--- src/rtl/cell_bist_ctrl_if.sv ---
// ---------------------------------------------------------------------------
// cell_bist_ctrl_if
// Bundles the BIST sequencer's control, CUT stimulus/observation and result
// signals so the controller and its environment connect through one port.
//
//   START, ABORT      sweep request / stop request (single-cycle pulses)
//   LAST_VEC          final stimulus vector of the sweep
//   MASK              per-output compare enable, static during a sweep
//   OBS, EXP          observed CUT outputs and golden expectation
//   VEC               stimulus driven to every CUT input
//   BUSY, DONE        sweep running / sweep completed normally
//   FAIL_MASK         sticky per-output mismatch mask
//   FIRST_VALID/VEC   first-failing-vector record
//   SIGNATURE         MISR compaction of the masked observations
//
// master = environment / test driver, slave = the BIST controller.
// ---------------------------------------------------------------------------
interface cell_bist_ctrl_if #(
  parameter int N_IN  = 4,
  parameter int N_OUT = 8
);
  logic             START;
  logic             ABORT;
  logic [N_IN-1:0]  LAST_VEC;
  logic [N_OUT-1:0] MASK;
  logic [N_OUT-1:0] OBS;
  logic [N_OUT-1:0] EXP;
  logic [N_IN-1:0]  VEC;
  logic             BUSY;
  logic             DONE;
  logic [N_OUT-1:0] FAIL_MASK;
  logic             FIRST_VALID;
  logic [N_IN-1:0]  FIRST_VEC;
  logic [N_OUT-1:0] SIGNATURE;

  modport master (
    output START, ABORT, LAST_VEC, MASK, OBS, EXP,
    input  VEC, BUSY, DONE, FAIL_MASK, FIRST_VALID, FIRST_VEC, SIGNATURE
  );

  modport slave (
    input  START, ABORT, LAST_VEC, MASK, OBS, EXP,
    output VEC, BUSY, DONE, FAIL_MASK, FIRST_VALID, FIRST_VEC, SIGNATURE
  );
endinterface

--- src/rtl/cell_bist_ctrl.sv ---
// ---------------------------------------------------------------------------
// cell_bist_ctrl
// Built-in self-test sequencer for the standard-cell characterisation array.
// Steps a stimulus vector from 0 up to a latched last vector, waits SETTLE
// cycles per vector for the cells to settle, then compares the masked CUT
// outputs against the golden values, accumulates a sticky fail mask,
// records the first failing vector and folds the observations into a MISR.
//
// Ports:
//   CLK    rising-edge clock
//   RST_N  asynchronous active-low reset
//   bus    cell_bist_ctrl_if.slave (control, CUT I/O and results)
// ---------------------------------------------------------------------------
module cell_bist_ctrl #(
  parameter int               N_IN   = 4,
  parameter int               N_OUT  = 8,
  parameter int               SETTLE = 2,
  parameter logic [N_OUT-1:0] POLY   = 8'h1D
) (
  input  logic                   CLK,
  input  logic                   RST_N,
  cell_bist_ctrl_if.slave        bus
);

  typedef enum logic [1:0] {
    ST_IDLE,
    ST_WAIT,
    ST_CAPT,
    ST_DONE
  } state_t;

  // The settle counter is loaded with SETTLE-1 so that reaching zero marks
  // the last of exactly SETTLE wait cycles.
  localparam logic [3:0] CNT_LOAD = 4'(SETTLE - 1);

  state_t           state;
  logic [3:0]       cnt;
  logic [N_IN-1:0]  lastVec;
  logic [N_IN-1:0]  vecQ;
  logic             busyQ;
  logic             doneQ;
  logic [N_OUT-1:0] failQ;
  logic             firstValidQ;
  logic [N_IN-1:0]  firstVecQ;
  logic [N_OUT-1:0] sigQ;

  logic [N_OUT-1:0] err;
  logic [N_OUT-1:0] sigNext;

  // Masked mismatch for the current vector and the next MISR state: shift
  // left, fold the outgoing MSB back through the polynomial taps, then mix
  // in the masked observation.
  always_comb begin
    err     = (bus.OBS ^ bus.EXP) & bus.MASK;
    sigNext = {sigQ[N_OUT-2:0], 1'b0}
            ^ (sigQ[N_OUT-1] ? POLY : '0)
            ^ (bus.OBS & bus.MASK);
  end

  // Sequencer. ABORT is only looked at while running and overrides the
  // WAIT/CAPT update, leaving partial results visible. In IDLE/DONE a START
  // always wins over a simultaneous ABORT.
  always_ff @(posedge CLK or negedge RST_N) begin
    if (!RST_N) begin
      state       <= ST_IDLE;
      cnt         <= '0;
      lastVec     <= '0;
      vecQ        <= '0;
      busyQ       <= 1'b0;
      doneQ       <= 1'b0;
      failQ       <= '0;
      firstValidQ <= 1'b0;
      firstVecQ   <= '0;
      sigQ        <= '0;
    end else begin
      case (state)
        ST_IDLE, ST_DONE: begin
          if (bus.START) begin
            vecQ        <= '0;
            failQ       <= '0;
            firstValidQ <= 1'b0;
            firstVecQ   <= '0;
            sigQ        <= '0;
            lastVec     <= bus.LAST_VEC;
            cnt         <= CNT_LOAD;
            busyQ       <= 1'b1;
            doneQ       <= 1'b0;
            state       <= ST_WAIT;
          end
        end

        ST_WAIT: begin
          if (bus.ABORT) begin
            busyQ <= 1'b0;
            doneQ <= 1'b0;
            state <= ST_IDLE;
          end else if (cnt == '0) begin
            state <= ST_CAPT;
          end else begin
            cnt <= cnt - 4'd1;
          end
        end

        ST_CAPT: begin
          if (bus.ABORT) begin
            busyQ <= 1'b0;
            doneQ <= 1'b0;
            state <= ST_IDLE;
          end else begin
            failQ <= failQ | err;
            sigQ  <= sigNext;
            if ((err != '0) && !firstValidQ) begin
              firstValidQ <= 1'b1;
              firstVecQ   <= vecQ;
            end
            // The sweep stops on the last vector instead of wrapping, so an
            // all-ones LAST_VEC still covers the full input space.
            if (vecQ == lastVec) begin
              busyQ <= 1'b0;
              doneQ <= 1'b1;
              state <= ST_DONE;
            end else begin
              vecQ  <= vecQ + N_IN'(1);
              cnt   <= CNT_LOAD;
              state <= ST_WAIT;
            end
          end
        end

        default: begin
          busyQ <= 1'b0;
          doneQ <= 1'b0;
          state <= ST_IDLE;
        end
      endcase
    end
  end

  assign bus.VEC         = vecQ;
  assign bus.BUSY        = busyQ;
  assign bus.DONE        = doneQ;
  assign bus.FAIL_MASK   = failQ;
  assign bus.FIRST_VALID = firstValidQ;
  assign bus.FIRST_VEC   = firstVecQ;
  assign bus.SIGNATURE   = sigQ;

endmodule
--- src/flat_wrapper.sv ---
// flat-port wrapper written by rule: the top's interface ports become plain ports
module cell_bist_ctrl_flat 
#(
  parameter int               N_IN   = 4,
  parameter int               N_OUT  = 8,
  parameter int               SETTLE = 2,
  parameter logic [N_OUT-1:0] POLY   = 8'h1D
)
  (CLK, RST_N, bus_START, bus_ABORT, bus_LAST_VEC, bus_MASK, bus_OBS, bus_EXP, bus_VEC, bus_BUSY, bus_DONE, bus_FAIL_MASK, bus_FIRST_VALID, bus_FIRST_VEC, bus_SIGNATURE);
  cell_bist_ctrl_if #(.N_IN(N_IN), .N_OUT(N_OUT)) bus_i ();
  input  logic CLK;
  input  logic RST_N;
  input wire logic [$bits(bus_i.START)-1:0] bus_START;
  input wire logic [$bits(bus_i.ABORT)-1:0] bus_ABORT;
  input wire logic [$bits(bus_i.LAST_VEC)-1:0] bus_LAST_VEC;
  input wire logic [$bits(bus_i.MASK)-1:0] bus_MASK;
  input wire logic [$bits(bus_i.OBS)-1:0] bus_OBS;
  input wire logic [$bits(bus_i.EXP)-1:0] bus_EXP;
  output wire logic [$bits(bus_i.VEC)-1:0] bus_VEC;
  output wire logic [$bits(bus_i.BUSY)-1:0] bus_BUSY;
  output wire logic [$bits(bus_i.DONE)-1:0] bus_DONE;
  output wire logic [$bits(bus_i.FAIL_MASK)-1:0] bus_FAIL_MASK;
  output wire logic [$bits(bus_i.FIRST_VALID)-1:0] bus_FIRST_VALID;
  output wire logic [$bits(bus_i.FIRST_VEC)-1:0] bus_FIRST_VEC;
  output wire logic [$bits(bus_i.SIGNATURE)-1:0] bus_SIGNATURE;
  assign bus_i.START = bus_START;
  assign bus_i.ABORT = bus_ABORT;
  assign bus_i.LAST_VEC = bus_LAST_VEC;
  assign bus_i.MASK = bus_MASK;
  assign bus_i.OBS = bus_OBS;
  assign bus_i.EXP = bus_EXP;
  assign bus_VEC = bus_i.VEC;
  assign bus_BUSY = bus_i.BUSY;
  assign bus_DONE = bus_i.DONE;
  assign bus_FAIL_MASK = bus_i.FAIL_MASK;
  assign bus_FIRST_VALID = bus_i.FIRST_VALID;
  assign bus_FIRST_VEC = bus_i.FIRST_VEC;
  assign bus_SIGNATURE = bus_i.SIGNATURE;
  cell_bist_ctrl #(.N_IN(N_IN), .N_OUT(N_OUT), .SETTLE(SETTLE), .POLY(POLY)) u_core (.CLK(CLK), .RST_N(RST_N), .bus(bus_i));
endmodule
--- config.mk ---
export PLATFORM = ihp-sg13g2
export DESIGN_NAME = cell_bist_ctrl_flat
export DESIGN_NICKNAME = d
export VERILOG_FILES = /design/src/rtl/cell_bist_ctrl_if.sv /design/src/rtl/cell_bist_ctrl.sv /design/src/flat_wrapper.sv
export SDC_FILE = /design/constraint.sdc
export NUM_CORES = 1
export LEC_CHECK = 0
export BUFFER_PORTS_ARGS = -buffer_cell sg13g2_buf_2
export CAP_MARGIN = 10
export CELL_PAD_IN_SITES_DETAIL_PLACEMENT = 0
export CELL_PAD_IN_SITES_GLOBAL_PLACEMENT = 1
export CORE_AREA = 20 20 131 134
export CTS_BUF_LIST = sg13g2_buf_8
export CTS_CLUSTER_DIAMETER = 40
export DETAILED_ROUTE_END_ITERATION = 12
export DIE_AREA = 0 0 151 154
export GPL_TIMING_DRIVEN = 0
export PLACE_DENSITY = 0.63
export SETUP_SLACK_MARGIN = 0.4
export SLEW_MARGIN = 40
export SYNTH_ARGS = -nofsm -noshare
export SYNTH_HDL_FRONTEND = slang
export SYNTH_SLANG_ARGS = --single-unit
export TNS_END_PERCENT = 5
--- constraint.sdc ---
create_clock -name CLK -period 1.5 [get_ports CLK]
set_clock_uncertainty 0.1 [all_clocks]
set_input_delay 0.3 -clock CLK [delete_from_list [all_inputs] [get_ports CLK]]
set_output_delay 0.3 -clock CLK [all_outputs]
set_load 0.1 [all_outputs]
==> run summary, run 1 <==
The run finished with clean final reports. The first global-routing pass estimated 13.1 mm of wire. Number of diodes: 0. The ratio of routed vias to standard cells is 5.77. Post-detailed-route DRC marker count: 0. Data on the critical path is required at its endpoint by 1.46 ns.

The placer's final routability congestion estimate is 0.566. The biggest fanout along the worst timing path is 6, and the number of well-tap cells placed is 0. Setup total negative slack on the finished layout was measured at 0 ns.

The tool flagged a number of max-cap violations equal to 0. Max-slew violation count: 0. Worst hold path stage count: 2.

The number of fillers in the final layout was 790; the initial cell density of the core was 0.299. By count the netlist is led by 37 x sg13g2_dfrbpq_1, 20 x sg13g2_nand2_1, 19 x sg13g2_o21ai_1. After layout, the design draws a total of 3.81 mW. The worst setup path is captured at a flip-flop. The tools report the number of max-fanout violations in the final report as 0.

The core region is 12,100 µm². The tools report the number of antenna violations at the first check in global routing as 0. In this run the worst hold path is classified as reg2reg. Hold timing on the final database bottoms out at a slack of 0.186 ns. The number of synthesized register bits is 37, and the number of iterations in the first detailed-routing pass is 4. The maximum number of pins on one net before global-route repair is 9, and the power density of the placed cells is 813 nW/µm². The logs give 0.900 for the worst-case headroom to the max-slew limit and 0.388 for the core occupancy in the finished layout. Walking the worst path, the cells encountered are buf_8, buf_16, xor2_1, buf_2, nor2_2, buf_2, a21oi_2, a21oi_2, mux2_1.

The cell area that synthesis handed to floorplanning was 3620 µm². The number of levels in the clock H-tree was 3. The violation count after the first detailed-routing iteration is 74. The worst IR drop on VDD came out at 0.00729 V. For this block, wires on Metal2 add up to 4.69 mm. The most used flip-flop cell after synthesis is sg13g2_dfrbpq_1.

After layout, the minimum clock period comes to 1.25 ns. Setup repair after global routing could not meet its margin everywhere. The total of endpoints with negative setup slack in the final report is 0, and the number of unique standard cell types used by synthesis is 26. The critical path in this run is classified as reg2reg. Count of buffering cells on the critical path with inverters included: 4.

Dividing the detail-routed wire length by the instance count gives 27.8 µm. Post-route fraction of the period consumed by the critical path: 0.834. The total track usage is 0.0523.

At the end of the flow, the number of nets in the layout was 340. After detailed routing, the Metal3 layer carries 3.97 mm of wire. TritonCTS built the clock tree. The tools report the clock latency on the worst-skew pair as 0.18 ns.

The floorplan step set the die width to 151 µm. The fraction of final layout cells sized beyond drive strength 1 is 0.323. The sequential fraction of the synthesis area is 0.501.

The cell sitting at the root of the clock tree is a sg13g2_buf_8. For the leakage power total, the log shows 484 nW. Family with the most delay on the worst path: buffers and inverters.

Data on the critical path arrives at its endpoint at 1.21 ns. For the die area, the log shows 23,300 µm². The run gives 800 MHz as the highest clock rate. Most instantiated library cell after synthesis: sg13g2_dfrbpq_1. The total length of routed wires came out at 8.70 mm. Global routing finished with a remaining overflow of 0. For the synthesized netlist cell count, the log shows 214. The final count of hold timing violations came out at 0.

The setup check on the worst reg-to-reg path leaves a slack of 0.25 ns. Number of buffers between clock root and the deepest sink: 2. The post-synthesis cell type with the largest combined area was sg13g2_dfrbpq_1. The HPWL after detailed placement is 6.77 mm.

The area share of the largest cell type after synthesis was 0.501. Sorting the synthesized cells by area gives the leading types as sg13g2_dfrbpq_1 50%, sg13g2_xor2_1 5.6%, sg13g2_o21ai_1 4.8%, sg13g2_a21o_1 4.2%, sg13g2_nand2_1 4.0%. The length in cells of the worst reg-to-reg path was 9. The number of nets with antenna violations after routing was 0. The post-synth net total is 246. Layout overhead on the synthesized area: 29.8%.

STA classifies the critical path startpoint as a flip-flop. The number of standard-cell rows in the floorplan was 29. Wire segments on Metal4 add up to 33 µm in the final route. On the critical path, the stage with the largest delay is an instance of sg13g2_dfrbpq_2.

TritonCTS created 9 clock buffers. In this run the vertical extent of the chip is 154 µm. For the number of global-route vias before repair, the log shows 1,939.

The count of pins on the block boundary was 59; the number of buffers added on ports was 58. The number of warning messages in the yosys log was 1. The largest single stage delay on the critical path is 0.19 ns. For the number of sinks driven by the clock tree, the log shows 37.

Slew at the pin with the worst max-slew slack: 0.250 ns. The average instance in the mapped netlist occupies 16.9 µm². After clock tree synthesis, the flow added hold-fix buffers numbering 0. Counting buffers and inverters, the worst setup path is 9 cells deep. Clock-pin slew was measured on the worst setup and hold paths at 0.03 ns.

The routed layout has 1,806 vias.
layer usage:
metal   GRT usage  up-vias  share of wire
Metal2      0.125      822           0.54
Metal1          -      974              -
Metal5          0        -              0
Metal3     0.0877       10           0.46
Metal4          0        0         0.0038
metrics by stage:
step	setup slack [ns]	cells	area, µm²
detailed placement	-0.195	283	4230
CTS	0.238	313	4670
floorplan	0.297	214	3620
finish	0.250	313	4690
global route	0.192	313	4690
global placement	0.0134	272	4150
power by group:
group / internal, mW / total [mW] / switching, mW
sequential: 1.61 / 1.72 / 0.110
combinational: 0.531 / 1.36 / 0.827
clock: 0.454 / 0.738 / 0.284
total: 2.59 / 3.81 / 1.22
cells in the final DEF, fill, tap and decap left out, types with 2 or more instances in the layout:
cell             count
sg13g2_nand2b_1      2
sg13g2_inv_1        22
sg13g2_nor2_1        3
sg13g2_mux2_1        5
sg13g2_a21oi_1      13
sg13g2_and2_1        6
sg13g2_xor2_1       14
sg13g2_dfrbpq_2      6
sg13g2_a221oi_1      2
sg13g2_a21o_1       12
sg13g2_a22oi_1       5
sg13g2_a21oi_2       3
sg13g2_nand3_1      14
sg13g2_o21ai_1      19
sg13g2_buf_1        15
sg13g2_buf_4         7
sg13g2_buf_8        10
sg13g2_xnor2_1      10
sg13g2_nor3_1       11
sg13g2_nor2_2        3
sg13g2_buf_2        65
sg13g2_nor2b_2       2
sg13g2_nand2_1      19
sg13g2_dfrbpq_1     31
sg13g2_nand4_1       6
path summary, 6_finish.rpt:
path / endpoint / start
hold / removal: u_core.bus.FAIL_MASK[2] / u_core.bus.FAIL_MASK[2]
setup reg to reg: u_core.cnt[0] / u_core.state[0]
max in group asynchronous: u_core.bus.VEC[3] / RST_N
min in group asynchronous: u_core.lastVec[1] / RST_N
setup / recovery: u_core.cnt[0] / u_core.state[0]
hold reg to reg: u_core.bus.FAIL_MASK[2] / u_core.bus.FAIL_MASK[2]
state kept, by name (all words and copies together), names as in the netlist:
| signal | flops |
|---|---|
| u_core.lastVec | 4 |
| u_core.bus.SIGNATURE | 8 |
| u_core.bus.BUSY | 1 |
| u_core.cnt | 4 |
| u_core.bus.VEC | 4 |
| u_core.bus.FAIL_MASK | 8 |
| u_core.bus.DONE | 1 |
| u_core.state | 2 |
| u_core.bus.FIRST_VEC | 4 |
| u_core.bus.FIRST_VALID | 1 |
worst reg2reg max path, delay by kind of cell, from the launching register on:
family | cells | stage delay (ns)
buffers and inverters | 4 | 0.35
flip-flops | 1 | 0.19
AO/OA/AOI/OAI | 2 | 0.14
XOR/XNOR | 1 | 0.10
AND/OR/NAND/NOR | 1 | 0.08
multiplexers | 1 | 0.17
cell families (layout without fill, tap and decap cells):
| group | after synthesis | in the layout | share of synthesized area |
|---|---|---|---|
| AO/OA/AOI/OAI | 54 | 54 | 0.156 |
| XOR/XNOR | 24 | 24 | 0.0963 |
| buffers and inverters | 22 | 121 | 0.0472 |
| flip-flops | 37 | 37 | 0.501 |
| multiplexers | 5 | 5 | 0.0251 |
| AND/OR/NAND/NOR | 72 | 72 | 0.174 |
timing repair:
item	in CTS	in global routing
gates resized for setup	20	5
pin swaps	3	4
setup endpoints to repair	45	60
setup buffers	14	0
area by class of cell:
cell class | count | area [µm²] | area share
Clock inverter | 7 | 38.1 | 0.00812
Inverter | 16 | 88.9 | 0.0189
Clock buffer | 9 | 212 | 0.0452
Buffer | 6 | 83.5 | 0.0178
Timing Repair Buffer | 83 | 786 | 0.167
Sequential cell | 37 | 1820 | 0.388
Multi-Input combinational cell | 155 | 1660 | 0.354
Power figures use the tool's default switching activity.
==> run 2, diff against run 1 <==
ABC_AREA = 1   (was not set)
CORE_AREA = 20 20 132 135   (was 20 20 131 134)
DIE_AREA = 0 0 152 155   (was 0 0 151 154)
PLACE_DENSITY = 0.64   (was 0.63)
clock period = 1.2 ns   (was 1.5 ns; I/O delays follow)
==> run 2 against run 1 <==
  * Critical path depth is 3 higher
  * Synthesized area is 1.3% higher
  * Via count is 7.5% higher
  * Highest routed layer unchanged
  * Cell count is 16% higher
  * Die area is 1.3% higher
  * Clock power is 25% higher
  * Largest power group is now combinational logic
==> run summary, run 2 <==
Type of the worst min-delay path: in2async (was reg2reg). The routed length on Metal3 came out at 3.52 mm (was 3.97 mm). Top cell types by occurrence after synthesis: 53 x sg13g2_nand2_1, 37 x sg13g2_dfrbpq_1, 33 x sg13g2_inv_1 (was 37 x sg13g2_dfrbpq_1, 20 x sg13g2_nand2_1, 19 x sg13g2_o21ai_1). The slew at the pin with the worst max-slew slack works out to 0.218 ns (was 0.250 ns). The final net count is 391 (was 340). The cell total after placement was 321 (was 283); the maximum number of pins on one net before global-route repair was 9 (unchanged). The height of the chip is 155 µm (was 154 µm). Most used cells in the layout excluding fill and tap cells: 44 x sg13g2_nand2_1, 41 x sg13g2_buf_2, 38 x sg13g2_inv_1 (was 65 x sg13g2_buf_2, 31 x sg13g2_dfrbpq_1, 22 x sg13g2_inv_1). The number of buffers between clock root and the deepest sink was 2 (unchanged). TritonCTS built the clock tree.

The total track usage was 0.0515 (was 0.0523). Routed wire length per instance: 24.8 µm (was 27.8 µm). Number of buffers created by CTS: 9 (unchanged).

The initial cell density of the core was 0.299 (about the same). The number of well-tap cells placed was 0 (unchanged); the biggest fanout along the worst timing path was 3 (was 6). The startpoint of the most critical setup path was u_core.state[1] (was u_core.state[0]).

The post-route fraction of the period consumed by the critical path was 0.985 (was 0.834). The overall overflow remaining after global route was 0 (unchanged); the number of global-route vias before repair was 2,075 (was 1,939). The tools report the destination of the worst register-to-register timing path as u_core.state[1] (was u_core.cnt[0]). The logs give 0.495 (was 0.501) for the sequential fraction of the synthesis area and 59 (unchanged) for the count of pins on the block boundary. The number of levels in the clock H-tree came out at 3 (unchanged). For the number of non-filler instances in the completed layout, the log shows 364 (was 313). The die area was 23,600 µm² (was 23,300 µm²). The tools report the kind of capture point of the worst setup path as a flip-flop (unchanged). The data arrival at the endpoint of the critical path came out at 1.12 ns (was 1.21 ns). The run gives 0.158 ns (was 0.186 ns) as the hold slack.

The area share of the largest cell type after synthesis works out to 0.495 (was 0.501). For the total of endpoints with negative setup slack in the final report, the log shows 0 (unchanged). For the number of iterations in the first detailed-routing pass, the log shows 4 (unchanged). For the highest clock rate, the log shows 846 MHz (was 800 MHz). The leakage power total was 459 nW (was 484 nW); the number of synthesized register bits was 37 (unchanged). The number of warning messages in the yosys log was 1 (unchanged). The start-to-end type of the worst setup path is reg2reg (unchanged).

The post-detailed-route DRC marker count was 0 (unchanged). The per-instance average area after synthesis was 14.5 µm² (was 16.9 µm²); the clock transition at the registers of the reported paths was 0.03 ns (about the same). The final critical delay including setup and external delays was 1.18 ns (was 1.25 ns).

The worst IR drop on VDD is 0.00664 V (was 0.00729 V), and the post-detailed-placement half-perimeter wirelength is 6.51 mm (was 6.77 mm). Final count of hold timing violations: 0 (unchanged). Cell area after synthesis: 3660 µm² (was 3620 µm²). Number of antenna violations at the first check in global routing: 0 (unchanged). The length in cells of the worst reg-to-reg path is 12 (was 9), and the number of buffers added on ports is 58 (unchanged).

The logs give 9.03 mm (was 8.70 mm) for the total length of routed wires and 0.02 ns (was 0.25 ns) for the setup slack of the most critical reg-to-reg path. The run gives 1.14 ns (was 1.46 ns) as the required time at the worst-slack endpoint. The cts-stage hold buffer count is 0 (unchanged), and the post-detailed-placement cell area is 4280 µm² (was 4230 µm²). Max-slew violation count: 0 (unchanged).

The run gives 0.517 (was 0.566) as the placer's final routability congestion estimate. Post-synthesis cell type with the largest combined area: sg13g2_dfrbpq_1 (unchanged). The number of nets with antenna violations after routing was 0 (unchanged). Number of sinks driven by the clock tree: 37 (unchanged). Element type at the critical path start: a flip-flop (unchanged).

The most common cell after layout, fill and taps aside is sg13g2_nand2_1 (was sg13g2_buf_2). For the Metal2 wire length, the log shows 5.41 mm (was 4.69 mm). The tools report the capturing instance or port of the critical path as u_core.state[1] (was u_core.cnt[0]). The run gives 0 (unchanged) as the max-capacitance violation count. The tools report the worst-case headroom to the max-slew limit as 0.913 (was 0.900).

The tools report the number of standard-cell rows in the floorplan as 29 (unchanged). Finished layout cell area: 5960 µm² (was 4690 µm²). For the core outline area, the log shows 12,300 µm² (was 12,100 µm²).

The post-synth net total is 285 (was 246), and the total power consumption of the routed design is 6.82 mW (was 3.81 mW). The tools report the clock tree root driver cell as sg13g2_buf_8 (unchanged). The Metal4 wirelength from detailed routing came out at 89 µm (was 33 µm). The vias after detailed routing came out at 1,942 (was 1,806). The fraction of final layout cells sized beyond drive strength 1 was 0.385 (was 0.323). For the violation count after the first detailed-routing iteration, the log shows 70 (was 74). The flow ran to the end, and the final reports show no timing, DRC or antenna violations. Setup repair after global routing could not meet its margin everywhere. The number of fillers in the final layout is 705 (was 790), and the ratio of routed vias to standard cells is 5.34 (was 5.77). The number of diodes came out at 0 (unchanged). The most instantiated library cell after synthesis is sg13g2_nand2_1 (was sg13g2_dfrbpq_1). The logs give 25 (was 26) for the number of unique standard cell types used by synthesis and 0.17 ns (was 0.18 ns) for the clock latency on the worst-skew pair. The global-route wire length before repair came out at 13.3 mm (was 13.1 mm). The launch point of the worst reg-to-reg path was u_core.state[1] (was u_core.state[0]).

The tools report the synthesized netlist cell count as 253 (was 214). The primary flip-flop cell chosen by synthesis mapping is sg13g2_dfrbpq_1 (unchanged). Die span in x: 152 µm (was 151 µm). Dominant cells by area after synthesis: sg13g2_dfrbpq_1 50%, sg13g2_nand2_1 11%, sg13g2_nand3_1 5.9%, sg13g2_o21ai_1 5.5%, sg13g2_inv_1 4.9% (was sg13g2_dfrbpq_1 50%, sg13g2_xor2_1 5.6%, sg13g2_o21ai_1 4.8%, sg13g2_a21o_1 4.2%, sg13g2_nand2_1 4.0%). The layout overhead on the synthesized area is 62.8% (was 29.8%), and the power density of the placed cells is 1140 nW/µm² (was 813 nW/µm²). The number of max-fanout violations in the final report was 0 (unchanged).
==> run 2: cell types whose count changed after synthesis, sizes merged, moves of 9 or more <==
cell,change
nand2,+35
inv,+20
xor2,-12
nor2,+11
nand3,+10
nand2b,+9
nor3,-9
==> run 2: power breakdown <==
part | total, mW | internal [mW] | switching (mW)
clock network | 0.924 | 0.568 | 0.356
logic | 3.35 | 1.68 | 1.67
registers | 2.54 | 2.23 | 0.310
total | 6.82 | 4.48 | 2.34
==> run 2: how the worst min path moves through the flow <==
| stage | startpoint | endpoint | slack (ns) | depth (start not counted) |
|---|---|---|---|---|
| floorplan | u_core.cnt[3] | u_core.cnt[3] | 0.15 | 2 |
| global placement | u_core.cnt[3] | u_core.cnt[3] | 0.17 | 2 |
| detailed placement | u_core.cnt[3] | u_core.cnt[3] | 0.17 | 2 |
| CTS | RST_N | u_core.lastVec[2] | 0.15 | 1 |
| global route | RST_N | u_core.lastVec[2] | 0.15 | 1 |
| finish | RST_N | u_core.lastVec[2] | 0.16 | 1 |
==> run 2: metrics by stage <==
| step | util | worst slack, ns | TNS [ns] |
|---|---|---|---|
| floorplan | - | 0.0107 | 0 |
| global placement | 0.343 | -0.248 | -4.35 |
| detailed placement | 0.349 | -0.298 | -6.11 |
| CTS | 0.395 | 0.0512 | 0 |
| global route | 0.486 | -0.0131 | -0.0188 |
| finish | 0.486 | 0.0181 | 0 |
==> run 2: repair_timing <==
item,4_1_cts,5_1_grt
gates resized for setup,27,127
hold endpoints to repair,0,0
gates cloned,0,0
endpoints found under the setup margin,88,88
setup buffers,20,7
pin swaps,9,9
==> run 2: worst max-delay path: stages, from the launching register on <==
cell and delay, ns:
sg13g2_dfrbpq_1 0.18, sg13g2_inv_2 0.04, sg13g2_buf_1 0.07, sg13g2_buf_1 0.06
sg13g2_buf_1 0.06, sg13g2_buf_1 0.06, sg13g2_buf_1 0.07, sg13g2_buf_1 0.07
sg13g2_buf_1 0.07, sg13g2_buf_1 0.07, sg13g2_buf_1 0.06, sg13g2_buf_1 0.06
sg13g2_a22oi_1 0.07
==> run 2: routing by layer <==
layer	vias up	share of wire	track usage
Metal4	0	0.0099	0
Metal5	-	0	0
Metal1	1067	-	-
Metal2	858	0.60	0.140
Metal3	17	0.39	0.0745
==> run 2: layout make-up <==
class,instances,area [µm²],share of cell area
Timing Repair Buffer,95,1860,0.312
Sequential cell,37,1860,0.312
Multi-Input combinational cell,175,1670,0.281
Inverter,36,216,0.0362
Clock buffer,9,212,0.0356
Buffer,5,102,0.0170
Clock inverter,7,38.1,0.00639
==> run 2: cell families after synthesis <==
| kind of cell | after synthesis | synth area share |
|---|---|---|
| AND/OR/NAND/NOR | 120 | 0.273 |
| AO/OA/AOI/OAI | 43 | 0.113 |
| buffers and inverters | 41 | 0.0674 |
| flip-flops | 37 | 0.495 |
| XOR/XNOR | 8 | 0.0317 |
| multiplexers | 4 | 0.0198 |
==> run 3, diff against run 2 <==
CORE_AREA = 20 20 149 120   (was 20 20 132 135)
DIE_AREA = 0 0 169 140   (was 0 0 152 155)
==> run 3 against run 2 <==
  * Sequential cell count unchanged
  * Critical path depth down 4
  * Die area up 0.42%
  * Non-clock buffer count down 11
  * Worst setup slack better by 0.066 ns
  * Clock-buffer cell count unchanged
  * Design area down 19%
  * Combinational power down 28%
  * Clock power about the same
  * Largest power group unchanged
==> run summary, run 3 (same netlist as run 2, synthesis figures left out) <==
The fraction of final layout cells sized beyond drive strength 1 works out to 0.309 (was 0.385). The core occupancy in the finished layout was 0.396 (was 0.486). Worst IR drop on VDD: 0.0109 V (was 0.00664 V). Family with the most delay on the worst path: buffers and inverters (unchanged). For the overall overflow remaining after global route, the log shows 0 (unchanged). Library cell contributing the largest single delay on the critical path: sg13g2_dfrbpq_1 (unchanged). The highest clock rate came out at 896 MHz (was 846 MHz). The run finished with clean final reports. The post-detailed-placement half-perimeter wirelength is 6.80 mm (was 6.51 mm).

The clock latency on the worst-skew pair came out at 0.17 ns (about the same). The number of levels in the clock H-tree was 3 (unchanged); the total of endpoints with negative setup slack in the final report was 0 (unchanged). For the routed length on Metal3, the log shows 3.85 mm (was 3.52 mm). The total length of routed wires is 8.66 mm (was 9.03 mm), and the number of iterations in the first detailed-routing pass is 4 (unchanged). Number of buffers created by CTS: 9 (unchanged). The power density of the placed cells came out at 1190 nW/µm² (was 1140 nW/µm²). The final critical delay including setup and external delays is 1.12 ns (was 1.18 ns), and the Metal4 wirelength from detailed routing is 53 µm (was 89 µm). Start-to-end type of the worst setup path: reg2reg (unchanged). Most used cells in the layout excluding fill and tap cells: 63 x sg13g2_buf_2, 45 x sg13g2_nand2_1, 38 x sg13g2_inv_1 (was 44 x sg13g2_nand2_1, 41 x sg13g2_buf_2, 38 x sg13g2_inv_1). The max-capacitance violation count is 0 (unchanged). The logs give 37 (unchanged) for the number of sinks driven by the clock tree and 13.3 mm (about the same) for the global-route wire length before repair.

The cts-stage hold buffer count is 0 (unchanged). For the number of antenna violations at the first check in global routing, the log shows 0 (unchanged). The die span in x came out at 169 µm (was 152 µm). The placer's final routability congestion estimate is 0.498 (was 0.517).

For the vias after detailed routing, the log shows 1,882 (was 1,942). The height of the chip is 140 µm (was 155 µm), and the worst-case headroom to the max-slew limit is 0.904 (was 0.913). The ratio of routed vias to standard cells came out at 5.33 (was 5.34). The data arrival at the endpoint of the critical path is 1.06 ns (was 1.12 ns). The number of standard-cell rows in the floorplan came out at 25 (was 29). The number of fillers in the final layout came out at 810 (was 705). The highest cell delay on the worst timing path came out at 0.17 ns (was 0.18 ns). The most common cell after layout, fill and taps aside was sg13g2_buf_2 (was sg13g2_nand2_1). The total power consumption of the routed design is 5.73 mW (was 6.82 mW), and the die area is 23,700 µm² (was 23,600 µm²).

The run gives 0 (unchanged) as the number of well-tap cells placed. The cell repeated most along the worst path is sg13g2_nor2_2 (was sg13g2_buf_1). The run gives 0 (unchanged) as the max-slew violation count.

Clock tree root driver cell: sg13g2_buf_8 (unchanged). The tools report the initial cell density of the core as 0.301 (was 0.299). The element type at the critical path start is a flip-flop (unchanged). The violation count after the first detailed-routing iteration was 66 (was 70). The core outline area was 12,200 µm² (was 12,300 µm²). The final net count came out at 380 (was 391).

Post-detailed-route DRC marker count: 0 (unchanged). Post-route fraction of the period consumed by the critical path: 0.930 (was 0.985). The maximum number of pins on one net before global-route repair was 9 (unchanged). Series of cell instances along the critical path: inv_2, nor2_2, inv_1, nor2_2, buf_1, buf_2, nand2_1, a22oi_1 (was inv_2, buf_1, buf_1, buf_1, buf_1, buf_1, buf_1, buf_1, buf_1, buf_1, buf_1, a22oi_1). TritonCTS built the clock tree. The number of diodes is 0 (unchanged), and the clock transition at the registers of the reported paths is 0.03 ns (about the same).

The layout overhead on the synthesized area is 31.6% (was 62.8%), and the number of buffers added on ports is 58 (unchanged). The total track usage came out at 0.0519 (was 0.0515). The count of pins on the block boundary came out at 59 (unchanged).

Routed wire length per instance: 24.5 µm (was 24.8 µm). The tools report the number of nets with antenna violations after routing as 0 (unchanged). The kind of capture point of the worst setup path is a flip-flop (unchanged). The slew at the pin with the worst max-slew slack was 0.241 ns (was 0.218 ns); the final count of hold timing violations was 0 (unchanged). Setup repair after global routing could not meet its margin everywhere. The number of global-route vias before repair was 2,036 (was 2,075). The leakage power total came out at 479 nW (was 459 nW). Count of buffering cells on the critical path with inverters included: 4 (was 11).

Type of the worst min-delay path: in2reg (was in2async). Number of max-fanout violations in the final report: 0 (unchanged). The required time at the worst-slack endpoint was 1.14 ns (about the same); the biggest fanout along the worst timing path was 8 (was 3).

The Metal2 wire length is 4.77 mm (was 5.41 mm). The number of buffers between clock root and the deepest sink came out at 2 (unchanged).
## run 3: per-layer routing
layer / part of all wire / global-route usage
Metal3: 0.44 / 0.0876
Metal2: 0.55 / 0.124
Metal5: 0 / 0
Metal4: 0.0061 / 0
## run 3: through the flow
| stage | hold WS [ns] | setup TNS [ns] | instance area (µm²) | setup WS [ns] | instances |
|---|---|---|---|---|---|
| after global routing | 0.142 | 0 | 4820 | 0.00615 | 353 |
| after global placement | 0.169 | -4.32 | 4210 | -0.244 | 311 |
| final | 0.160 | 0 | 4820 | 0.0840 | 353 |
| after CTS | 0.150 | 0 | 4720 | 0.0766 | 347 |
| after floorplan | 0.154 | 0 | 3690 | 0.0107 | 253 |
| after detailed placement | 0.167 | -6.59 | 4290 | -0.309 | 322 |
## run 3: final timing paths
| path | from | endpoint | slack, ns | cells after the start |
|---|---|---|---|---|
| max | u_core.state[1] | u_core.state[1] | 0.08 | 8 |
| min | bus_LAST_VEC[0] | u_core.lastVec[0] | 0.16 | 2 |
| max reg2reg | u_core.state[1] | u_core.state[1] | 0.08 | 8 |
| min reg2reg | u_core.cnt[3] | u_core.cnt[3] | 0.17 | 2 |
| max in group asynchronous | RST_N | u_core.bus.BUSY | 0.12 | 4 |
| min in group asynchronous | RST_N | u_core.state[0] | 0.28 | 2 |
## run 3: final cells by class
class / instances / area, µm² / share of cell area
Multi-Input combinational cell: 175 / 1670 / 0.346
Sequential cell: 37 / 1820 / 0.378
Buffer: 5 / 56.2 / 0.0117
Inverter: 36 / 209 / 0.0433
Clock buffer: 9 / 212 / 0.0441
Timing Repair Buffer: 84 / 815 / 0.169
Clock inverter: 7 / 38.1 / 0.00791
## run 3: report_power, final
group | switching [mW] | internal, mW
registers | 0.188 | 2.20
logic | 1.59 | 0.827
clock network | 0.354 | 0.568
## run 3: repair_timing
action / in CTS / in global routing
setup endpoints to repair: 87 / 95
setup buffers: 9 / 6
gates resized for setup: 28 / 8
pin swaps: 6 / 10
